## config.mk

```make
export PLATFORM = ihp-sg13g2
export DESIGN_NAME = fetch_unit
export DESIGN_NICKNAME = d
export VERILOG_FILES = /design/src/rtl/fetch_unit_pkg.sv /design/src/rtl/fetch_unit_pc_reg.sv /design/src/rtl/fetch_unit.sv
export SDC_FILE = /design/constraint.sdc
export NUM_CORES = 1
export LEC_CHECK = 0
export ABC_AREA = 1
export BUFFER_PORTS_ARGS = -buffer_cell sg13g2_buf_4
export CORE_MARGIN = 35
export CORE_UTILIZATION = 50
export CTS_BUF_LIST = sg13g2_buf_8
export CTS_CLUSTER_SIZE = 4
export DETAILED_ROUTE_END_ITERATION = 8
export GPL_TIMING_DRIVEN = 0
export HOLD_SLACK_MARGIN = 0.15
export PLACE_DENSITY = 0.83
export RECOVER_POWER = 50
export SETUP_SLACK_MARGIN = 0.2
export SYNTH_ARGS = -nofsm -noshare
export SYNTH_HDL_FRONTEND = slang
export SYNTH_SLANG_ARGS = --single-unit
```

## constraint.sdc

```tcl
create_clock -name clk -period 2.03 [get_ports clk]
set_input_delay 0.406 -clock clk [delete_from_list [all_inputs] [get_ports clk]]
set_output_delay 0.406 -clock clk [all_outputs]
set_load 0.1 [all_outputs]
```

## src/rtl/fetch_unit_pkg.sv

```systemverilog
// Shared SISC fetch/decode definitions: opcodes, addressing mode, IR field positions, control states.
// Pure declarations; no timing or flow control of its own.
package fetch_unit_pkg;

  localparam logic [3:0] OP_NOOP   = 4'd0;
  localparam logic [3:0] OP_LOD    = 4'd1;
  localparam logic [3:0] OP_STR    = 4'd2;
  localparam logic [3:0] OP_SWP    = 4'd3;
  localparam logic [3:0] OP_BRA    = 4'd4;
  localparam logic [3:0] OP_BRR    = 4'd5;
  localparam logic [3:0] OP_BNE    = 4'd6;
  localparam logic [3:0] OP_BNR    = 4'd7;
  localparam logic [3:0] OP_ALU_OP = 4'd8;
  localparam logic [3:0] OP_HLT    = 4'd15;

  localparam logic [3:0] AM_IMM = 4'd8;

  localparam int FIELD_W = 4;
  localparam int IMM_W   = 16;
  localparam int OPC_LSB = 28;
  localparam int MM_LSB  = 24;
  localparam int RD_LSB  = 20;
  localparam int RS_LSB  = 16;
  localparam int RT_LSB  = 12;
  localparam int IMM_LSB = 0;

  typedef enum logic [2:0] {
    ST_START0    = 3'd0,
    ST_START1    = 3'd1,
    ST_FETCH     = 3'd2,
    ST_DECODE    = 3'd3,
    ST_MEM       = 3'd4,
    ST_ALU       = 3'd5,
    ST_WRITEBACK = 3'd6
  } ctrl_state_t;

  function automatic logic [FIELD_W-1:0] ir_field(input logic [31:0] ir, input int lsb);
    return ir[lsb +: FIELD_W];
  endfunction

endpackage

```

## src/rtl/fetch_unit_pc_reg.sv

```systemverilog
// Program counter with incrementer and branch-target mux; strobes take effect 1 cycle later.
// No backpressure: pc_rst/pc_write are obeyed on every rising edge.
module fetch_unit_pc_reg
  import fetch_unit_pkg::*;
#(
  parameter int PC_W = 16
) (
  input  logic             clk,
  input  logic             rst_f,
  input  logic             pc_rst,
  input  logic             pc_write,
  input  logic             pc_sel,
  input  logic             br_sel,
  input  logic [IMM_W-1:0] imm,
  output logic [PC_W-1:0]  pc
);

  logic [PC_W-1:0] pc_q;
  logic [PC_W-1:0] pc_inc;
  logic [PC_W-1:0] imm_ext;
  logic [PC_W-1:0] target;
  logic [PC_W-1:0] pc_nxt;

  // The PC register already holds the incremented value by decode, so relative targets add to it directly.
  assign imm_ext = PC_W'(imm);
  assign pc_inc  = pc_q + PC_W'(1);
  assign target  = br_sel ? imm_ext : (pc_q + imm_ext);

  always_comb begin
    pc_nxt = pc_q;
    if (pc_rst)
      pc_nxt = '0;
    else if (pc_write)
      pc_nxt = pc_sel ? target : pc_inc;
  end

  always_ff @(posedge clk or negedge rst_f) begin
    if (!rst_f)
      pc_q <= '0;
    else
      pc_q <= pc_nxt;
  end

  assign pc = pc_q;

endmodule

```

## src/rtl/fetch_unit.sv

```systemverilog
// SISC fetch/decode slice: PC, IR, status register and IR field decode; 1-cycle strobe-to-register, decode combinational.
// No backpressure: im_data is assumed valid whenever ir_load is asserted.
module fetch_unit
  import fetch_unit_pkg::*;
#(
  parameter int PC_W    = 16,
  parameter int INSTR_W = 32
) (
  input  logic               clk,
  input  logic               rst_f,
  input  logic               pc_rst,
  input  logic               pc_write,
  input  logic               pc_sel,
  input  logic               br_sel,
  input  logic               ir_load,
  input  logic               rb_sel,
  input  logic [INSTR_W-1:0] im_data,
  input  logic               stat_en,
  input  logic [3:0]         cc_in,
  output logic [PC_W-1:0]    im_addr,
  output logic [INSTR_W-1:0] ir,
  output logic [3:0]         opcode,
  output logic [3:0]         mm,
  output logic [3:0]         stat,
  output logic [3:0]         ra_addr,
  output logic [3:0]         rb_addr,
  output logic [3:0]         wa_addr,
  output logic [15:0]        imm
);

  logic [INSTR_W-1:0] ir_q;
  logic [3:0]         stat_q;

  fetch_unit_pc_reg #(.PC_W(PC_W)) u_pc_reg (
    .clk      (clk),
    .rst_f    (rst_f),
    .pc_rst   (pc_rst),
    .pc_write (pc_write),
    .pc_sel   (pc_sel),
    .br_sel   (br_sel),
    .imm      (imm),
    .pc       (im_addr)
  );

  // IR captures the word addressed by the pre-update PC, even when pc_rst fires on the same edge.
  always_ff @(posedge clk or negedge rst_f) begin
    if (!rst_f) begin
      ir_q   <= '0;
      stat_q <= '0;
    end else begin
      if (ir_load)
        ir_q <= im_data;
      if (stat_en)
        stat_q <= cc_in;
    end
  end

  assign ir      = ir_q;
  assign stat    = stat_q;
  assign opcode  = ir_field(ir_q, OPC_LSB);
  assign mm      = ir_field(ir_q, MM_LSB);
  assign wa_addr = ir_field(ir_q, RD_LSB);
  assign ra_addr = ir_field(ir_q, RS_LSB);
  assign rb_addr = rb_sel ? ir_field(ir_q, RD_LSB) : ir_field(ir_q, RT_LSB);
  assign imm     = ir_q[IMM_LSB +: IMM_W];

endmodule
```

==> impl_metrics.ini, run 1 <==
[min_path]
hp-class = flop to flop

[worst_setup_path]
required_ps = 2090
worstSetupEndpoint = u_pc_reg.pc[2]$_DFFE_PN0P_
r2r_slack_ps = -50
critPathKind = flop to flop
worstSetupStartpoint = u_pc_reg.pc[0]$_DFFE_PN0P_
cp-end-kind = flop
start_kind = flop
worstReg2RegStart = u_pc_reg.pc[0]$_DFFE_PN0P_
cp.arrival_ps = 2140
r2r_end = u_pc_reg.pc[2]$_DFFE_PN0P_
cp_max_fo = 3
r2r_cells = 25

[synthesis]
synth_nets = 475
syn_inst = 430
synthTopCellsByCount = nand2_1, dfrbpq_1, inv_1
yosys.area.top_type = dfrbpq_1
synth_cell_types = 22
yosys_most_used_dff = dfrbpq_1
synth_top_area_share_pct = 43.43
postSynthAreaPerCell_sq_um = 13.64
synth_seq_area_share_pct = 43.43
ys_seq_elements = 52
ys_warn_count = 1
synthTopCellsByArea = dfrbpq_1, nand2_1, mux2_1
synthesis.area_sq_mm = 0.005866
yosysMostFrequentCell = nand2_1

[die]
core_sq_mm = 0.01102
die_w_um = 178.3
tapCellCount = 0
die_h_um = 178.3
ios = 133
start_util_pct = 53.22
rows = 27
die_area_sq_mm = 0.03180

[global_routing]
grt_pass1_wl_um = 26190
grt_antenna_before_repair = 0
grtUsageTotal_pct = 7.551
grt_pass1_vias = 3464
grt-ovfl-total = 0
grt_max_degree = 9

[sta]
holdWs_ps = 317.0
grt_setup_unrepaired = true
relSlewSlack_pct = 81.09
post-route-min-period_ps = 2084
worst_pin_slew_ps = 474.2
final_max_slew_viol_count = 0
finalWorstSetupSlack_ps = -54.21
hold_viol = 0
clock_skew_ps = 6.387
max_freq_mhz = 479.8
setup_viol = 1
drv_fanout = 0
period_share_pct = 102.7

[clocking]
clk_latency_ps = 180
path_clk_slew_ps = 30
htree_levels = 3
cts.sinks = 52
root_buffer = buf_8
cts.path.max_buffers = 2
numCtsBuffers = 9
cts_tree = built

[run_status]
outcome = complete, but fails checks
violations = negative setup slack

[power]
p_per_area_mw_per_mm2 = 408.4
p_leak_uw = 0.2391
ir_drop_mv = 5.698
power_uw = 3379

[route]
routed_wl_um = 18430
drt_iter0_drc = 264
num_vias = 3671
ant_nets = 0
first_pass_iters = 4
vias_per_cell = 5.630
post_drt_wl_per_cell_um = 28.27
route.detailed.drc = 0

[cells_and_area]
nets = 692
diodes = 0
nFillCells = 480
final_cells = 652
final_layout_size_suffix_gt1_share_pct = 23.16
area_delta_synth_final_pct = 41.05
fin_area_sq_mm = 0.008274

[placement]
gp_congestion = 0.6147
place_area_sq_mm = 0.007907
hpwl_um = 14670
numPortBuffers = 131
dp.cells = 578
dp_slack_ps = 44.84

[flow_run]
cap_violations = 0
[metrics by stage]
step	utilization [%]	setup TNS, ps
floorplan	-	0
global placement	70.62	0
detailed placement	71.74	0
CTS	77.04	0
global route	75.06	-469.7
finish	75.06	-54.21
[critical path: stages (launching register included)]
cell and delay, ps:
dfrbpq_2 200, nand2_2 50, o21ai_1 140, buf_1 100, buf_1 60, buf_1 70
buf_1 70, buf_1 60, buf_1 60, buf_1 70, buf_1 70, buf_1 70
buf_1 70, buf_1 70, buf_1 60, buf_1 60, buf_1 70, buf_1 70
buf_1 60, buf_1 60, buf_2 80, a21oi_2 60, o21ai_1 70, nand3_1 120
nand2_1 50, o21ai_1 50
[cell families (layout without fill, tap and decap cells)]
family / count (synthesis) / in the layout / share of synthesized area, %
xor+xnor: 9 / 9 / 2.227
buf+inv: 97 / 319 / 10.76
flops: 52 / 52 / 43.43
mux: 25 / 25 / 7.733
simple gates: 195 / 195 / 27.65
compound gates: 52 / 52 / 8.195
[worst min-delay path by stage]
stage | from | to | depth (start not counted)
after floorplan | ir[0]$_DFFE_PN0P_ | ir[0]$_DFFE_PN0P_ | 2
final | stat[1]$_DFFE_PN0P_ | stat[1]$_DFFE_PN0P_ | 1
after global routing | stat[1]$_DFFE_PN0P_ | stat[1]$_DFFE_PN0P_ | 1
after CTS | stat[2]$_DFFE_PN0P_ | stat[2]$_DFFE_PN0P_ | 1
after detailed placement | stat[2]$_DFFE_PN0P_ | stat[2]$_DFFE_PN0P_ | 1
after global placement | ir[0]$_DFFE_PN0P_ | ir[0]$_DFFE_PN0P_ | 2
[report_power, final]
part           switching, uW  internal [uW]
sequential              64.8           1500
combinational            887            324
clock                    271            337
total                   1220           2160
[per-layer routing]
layer	wire [um]	GRT usage (%)	vias to the layer above
Metal1	-	-	1823
Metal5	0	0	-
Metal2	8249	16.81	1654
Metal4	1068	0.2230	0
Metal3	9115	13.49	194
[layout make-up]
cell class	count	area, sq um	area share, %
Sequential cell	52	2562	30.96
Multi-Input combinational cell	281	2703	32.68
Timing Repair Buffer	206	2125	25.68
Clock buffer	9	212.3	2.566
Clock inverter	7	38.10	0.4605
Buffer	41	301.2	3.640
Inverter	56	332.0	4.013
[cells in the final DEF (no fill, tap or decap)]
master    count
inv_1        48
buf_4        86
nand2_1     107
and2_1        3
a22oi_1       3
buf_8         9
xor2_1        5
dfrbpq_2      8
buf_2         5
inv_2        15
mux2_1       25
o21ai_1      37
a21oi_1      10
a21o_1        1
a21oi_2       1
nand3b_1      4
buf_1       156
nor2_1       12
nand3_1      38
nand2b_2      4
nor2_2       15
xnor2_1       4
nand4_1       1
nand2_2       8
nor2b_1       3
dfrbpq_1     44
[what timing repair did]
| item | 4_1_cts | 5_1_grt |
|---|---|---|
| resized for setup | 0 | 7 |
| pin swaps | 9 | 10 |
| endpoints found under the hold margin | 0 | 0 |
| hold buffers | 0 | 0 |
| setup endpoints to repair | 3 | 6 |
| setup buffers | 46 | 12 |
[sequential cells by signal (all words and copies together) (netlist names)]
signal       cells
u_pc_reg.pc     16
ir              32
stat             4
Note: power is estimated with default switching activity, not from simulation.
==> run 2: changes to the inputs <==
Settings changed: BUFFER_PORTS_ARGS -buffer_cell sg13g2_buf_4 to -buffer_cell sg13g2_buf_2, TNS_END_PERCENT set to 50.
==> run 2 against run 1 <==
The run still ends with negative setup slack unresolved. Clock-buffer cell count did not move. Clock power fell by 1%. Register-to-register slack got worse by 80 ps. Combinational power fell by 3%. Power fell by 1.5%. Cell count rose by 5.1%. Flip-flop and latch count did not move. Critical path depth fell by 1. Highest routed layer is now Metal5.
==> impl_metrics.ini, run 2 (synthesis results as in run 1) <==
[run_status]
outcome = complete, but fails checks
violations = negative setup slack

[clocking]
root_buffer = buf_8
htree_levels = 3
path_clk_slew_ps = 30
numCtsBuffers = 9
ctsHoldBuffers = 0
clk_latency_ps = 180
cts.path.max_buffers = 2
cts.sinks = 52
cts_tree = built

[worst_setup_path]
worstSetupStartpoint = u_pc_reg.pc[0]$_DFFE_PN0P_
r2r_end = u_pc_reg.pc[2]$_DFFE_PN0P_
cp.arrival_ps = 2220
cpPeakStageDelay_ps = 210
r2r_slack_ps = -140
start_kind = flop
cp-end-kind = flop
worstSetupEndpoint = u_pc_reg.pc[2]$_DFFE_PN0P_
r2r_cells = 24
critPathTopFamily = buffers and inverters
cp_max_fo = 4
critPathMostFrequentCell = buf_1
critPathSlowestCell = dfrbpq_2
worstReg2RegStart = u_pc_reg.pc[0]$_DFFE_PN0P_
crit_buf_inv = 17
required_ps = 2090
critical_path_depth = 24
critPathKind = flop to flop
crit_chain = nand2_2 -> o21ai_1 -> buf_1 -> buf_2 -> buf_1 -> buf_2 -> buf_2 -> buf_1 -> buf_1 -> buf_1 -> buf_1 -> buf_1 -> buf_1 -> buf_1 -> buf_1 -> buf_1 -> buf_1 -> buf_1 -> buf_2 -> a21oi_2 -> o21ai_1 -> nand3_1 -> nand2_1 -> o21ai_1

[cells_and_area]
diodes = 0
multiInputGateArea_sq_mm = 0.002725
seq_area_sq_mm = 0.002562
fin_area_sq_mm = 0.008085
nFillCells = 536
utilization_pct = 73.35
nets = 725
final_layout_size_suffix_gt1_share_pct = 24.38
largest_reg_flops = 32
layout_common_cells = buf_1, nand2_1, buf_2
area_delta_synth_final_pct = 37.83
final_common_cell = buf_1

[route]
ant_nets = 0
drt_iter0_drc = 250
post_drt_wl_per_cell_um = 27.43
num_vias = 3708
route.detailed.drc = 0
vias_per_cell = 5.413
routed_wl_um = 18790
first_pass_iters = 4

[flow_run]
cap_violations = 0

[die]
start_util_pct = 53.22
die_h_um = 178.3
ios = 133
rows = 27
die_w_um = 178.3
core_sq_mm = 0.01102
tapCellCount = 0
die_area_sq_mm = 0.03180

[placement]
gp_congestion = 0.6160
dp_slack_ps = 52.09
numPortBuffers = 131
place_area_sq_mm = 0.007194
hpwl_um = 14300

[min_path]
hold-path-cell-count = 1
hp-class = flop to flop

[sta]
worst_pin_slew_ps = 451.0
post-route-min-period_ps = 2166
relSlewSlack_pct = 82.01
grt_setup_unrepaired = true
drv_fanout = 0
hold_viol = 0
setup_viol = 4
clock_skew_ps = 6.214
final_max_slew_viol_count = 0
holdWs_ps = 314.4
finalWorstSetupSlack_ps = -135.6
period_share_pct = 106.7
max_freq_mhz = 461.8

[global_routing]
grt_max_degree = 9
grtUsageTotal_pct = 7.625
grt_pass1_wl_um = 26380
grt_pass1_vias = 3498
grt-ovfl-total = 0
grt_antenna_before_repair = 0

[power]
p_per_area_mw_per_mm2 = 411.7
p_leak_uw = 0.2347
ir_drop_mv = 6.631
-- run 2: area by class of cell --
class	instances	share of cell area, %
Buffer	41	3.725
Clock buffer	9	2.626
Multi-Input combinational cell	281	33.71
Sequential cell	52	31.69
Clock inverter	7	0.4713
Inverter	56	4.107
Timing Repair Buffer	239	23.68
-- run 2: worst min path at each step --
stage	startpoint	endpoint	slack, ps
after global placement	stat[1]$_DFFE_PN0P_	stat[1]$_DFFE_PN0P_	310
final	stat[3]$_DFFE_PN0P_	stat[3]$_DFFE_PN0P_	310
after global routing	stat[1]$_DFFE_PN0P_	stat[1]$_DFFE_PN0P_	330
after detailed placement	stat[1]$_DFFE_PN0P_	stat[1]$_DFFE_PN0P_	310
after floorplan	ir[0]$_DFFE_PN0P_	ir[0]$_DFFE_PN0P_	450
after CTS	stat[3]$_DFFE_PN0P_	stat[3]$_DFFE_PN0P_	320
-- run 2: power by group --
group          switching, uW  total, uW  internal, uW
logic                    891       1170           277
clock network            263        600           337
registers               64.7       1560          1500
total                   1220       3330          2110
-- run 2: metal layers --
layer | routed length, um | GRT usage [%] | part of all wire, % | vias to the layer above
Metal4 | 1318 | 0.3485 | 7.0 | 8
Metal3 | 8983 | 13.12 | 48 | 209
Metal5 | 23 | 0 | 0.12 | -
Metal2 | 8466 | 17.49 | 45 | 1605
Metal1 | - | - | - | 1886
-- run 2: repair_timing --
action,CTS,global route
setup buffers,77,14
gates cloned,0,0
pin swaps,9,19
resized for setup,2,13
endpoints found under the setup margin,4,10
-- run 2: metrics by stage --
step | cells | power (uW) | setup TNS [ps]
after detailed placement | 578 | 2686 | 0
after global routing | 685 | 3444 | -1389
final | 685 | 3328 | -204.5
after floorplan | 430 | 2412 | 0
after CTS | 671 | 3320 | 0
after global placement | 561 | 2650 | 0
-- run 2: worst register-to-register path: stages (launching register included) --
cell and delay, ps:
dfrbpq_2 210, nand2_2 70, o21ai_1 140, buf_1 110, buf_2 80, buf_1 70
buf_2 70, buf_2 70, buf_1 70, buf_1 70, buf_1 80, buf_1 90
buf_1 70, buf_1 60, buf_1 70, buf_1 80, buf_1 70, buf_1 60
buf_1 60, buf_2 80, a21oi_2 60, o21ai_1 80, nand3_1 110, nand2_1 50
o21ai_1 50
==> run 3: changes to the inputs <==
Settings changed: CORE_UTILIZATION 50 to 47, PLACE_DENSITY 0.83 to 0.82.
Clock period 2.03 ns to 1.8 ns, I/O delays scaled along.
==> run 3 against run 2 <==
Core utilization fell by 6.2 points. The run still ends with negative setup slack unresolved. Cell count down 4.2%. Via count is 3.9% lower. Design area is 2.1% lower. Critical path depth did not move. Highest routed layer is now Metal4. Clock power rose by 13%. Combinational power grew 13%. Sequential power grew 13%.
==> impl_metrics.ini, run 3 (synthesis results as in run 1) <==
[worst_setup_path]
critPathKind = flop to flop
start_kind = flop
cp.arrival_ps = 2050
cp-end-kind = flop
required_ps = 1850
cp_max_fo = 3
r2r_slack_ps = -200

[sta]
setup_viol = 6
post-route-min-period_ps = 1997
hold_viol = 0
final_max_slew_viol_count = 0
clock_skew_ps = 5.752
period_share_pct = 110.9
max_freq_mhz = 500.8
drv_fanout = 0
tns_ps = -933.7
finalWorstSetupSlack_ps = -196.8
grt_setup_unrepaired = true
relSlewSlack_pct = 82.23
worst_pin_slew_ps = 445.7
holdWs_ps = 319.2

[route]
vias_per_cell = 5.430
ant_nets = 0
metal2_length_um = 8165
num_vias = 3562
post_drt_wl_per_cell_um = 27.20
first_pass_iters = 4
wl_metal4_um = 1032
top_layer = Metal4
drt_iter0_drc = 203
route.detailed.drc = 0
routed_wl_um = 17840
wl_metal3_um = 8644

[global_routing]
grt_pass1_wl_um = 25400
grtUsageTotal_pct = 6.949
grt-ovfl-total = 0
grt_pass1_vias = 3458
grt_antenna_before_repair = 0
grt_max_degree = 9

[min_path]
hp-class = flop to flop

[run_status]
outcome = complete, but fails checks
violations = negative setup slack

[clocking]
cts.sinks = 52
clk_latency_ps = 180
numCtsBuffers = 9
cts_tree = built
path_clk_slew_ps = 30
cts.path.max_buffers = 2
htree_levels = 3
root_buffer = buf_8
ctsHoldBuffers = 0

[placement]
hpwl_um = 14040
gp_congestion = 0.6171
numPortBuffers = 131

[cells_and_area]
final_common_cell = buf_1
multiInputGateArea_sq_mm = 0.002731
area_delta_synth_final_pct = 34.98
largest_reg_flops = 32
nFillCells = 619
final_layout_size_suffix_gt1_share_pct = 27.44
nets = 697
layout_common_cells = buf_1, buf_2, nand2_1
diodes = 0
seq_area_sq_mm = 0.002562

[die]
core_sq_mm = 0.01179
die_w_um = 181.7
start_util_pct = 49.77
die_h_um = 181.7
die_area_sq_mm = 0.03302
rows = 28
ios = 133
tapCellCount = 0

[power]
p_leak_uw = 0.2885
ir_drop_mv = 6.707
p_per_area_mw_per_mm2 = 474.5

[flow_run]
cap_violations = 0
-- run 3: cell types whose count changed in the layout (fill, tap and decap cells not counted) --
cell,previous run,this run
a21oi_1,10,9
buf_1,179,139
buf_2,101,112
a21oi_2,1,2
inv_1,48,47
buf_8,9,10
-- run 3: layer usage --
| metal | vias up | track usage [%] |
|---|---|---|
| Metal1 | 1825 | - |
| Metal2 | 1554 | 15.85 |
| Metal3 | 183 | 12.18 |
| Metal4 | 0 | 0.07835 |
| Metal5 | - | 0 |
-- run 3: final cells by class --
cell class	count	area share, %
inverter	56	4.193
timing repair buffer	211	22.07
buffer	41	3.804
clock buffer	9	2.681
multi-input combinational	281	34.49
clock inverter	6	0.4125
sequential	52	32.36
-- run 3: path summary, 6_finish.rpt --
path / endpoint / cells past startpoint / from
max in group asynchronous: ir[16]$_DFFE_PN0P_ / 4 / rst_f
hold reg to reg: stat[3]$_DFFE_PN0P_ / 1 / stat[3]$_DFFE_PN0P_
setup / recovery: u_pc_reg.pc[2]$_DFFE_PN0P_ / 24 / u_pc_reg.pc[0]$_DFFE_PN0P_
setup reg to reg: u_pc_reg.pc[2]$_DFFE_PN0P_ / 24 / u_pc_reg.pc[0]$_DFFE_PN0P_
hold / removal: stat[3]$_DFFE_PN0P_ / 1 / stat[3]$_DFFE_PN0P_
min in group asynchronous: u_pc_reg.pc[8]$_DFFE_PN0P_ / 2 / rst_f
-- run 3: report_power, final --
part / total, uW / switching [uW] / internal, uW
Clock: 676 / 298 / 378
Combinational: 1320 / 1000 / 322
Sequential: 1760 / 70.8 / 1690
Total: 3760 / 1370 / 2390
-- run 3: timing repair --
action / 4_1_cts / 5_1_grt
cloned: 0 / 0
resized for setup: 0 / 16
setup buffers: 45 / 17
setup endpoints to repair: 6 / 9
pin swaps: 11 / 7
-- run 3: worst max-delay path, cell delays in order (launching register included) --
cell      delay [ps]
dfrbpq_2         200
nand2_2           50
o21ai_1          130
buf_1            100
buf_1             70
buf_2             70
buf_2             60
buf_1             60
buf_1             60
buf_1             60
buf_1             70
buf_1             70
buf_1             70
buf_1             70
buf_1             60
buf_1             60
buf_1             70
buf_1             60
buf_2             80
buf_8             70
a21oi_2           40
o21ai_1           60
nand3_1          110
nand2_1           60
o21ai_1           70
-- run 3: per-stage QoR --
stage	utilization, %	total power, uW	instances	setup slack [ps]	instance area [sq um]
5_1_grt	67.18	3886	656	-358.1	7918
2_1_floorplan	-	2721	430	-147.0	5886
4_1_cts	65.98	3741	639	-47.50	7777
3_5_place_dp	61.13	3028	579	-144.0	7205
6_report	67.18	3757	656	-196.8	7918
3_3_place_gp	60.02	2991	561	-45.40	7074
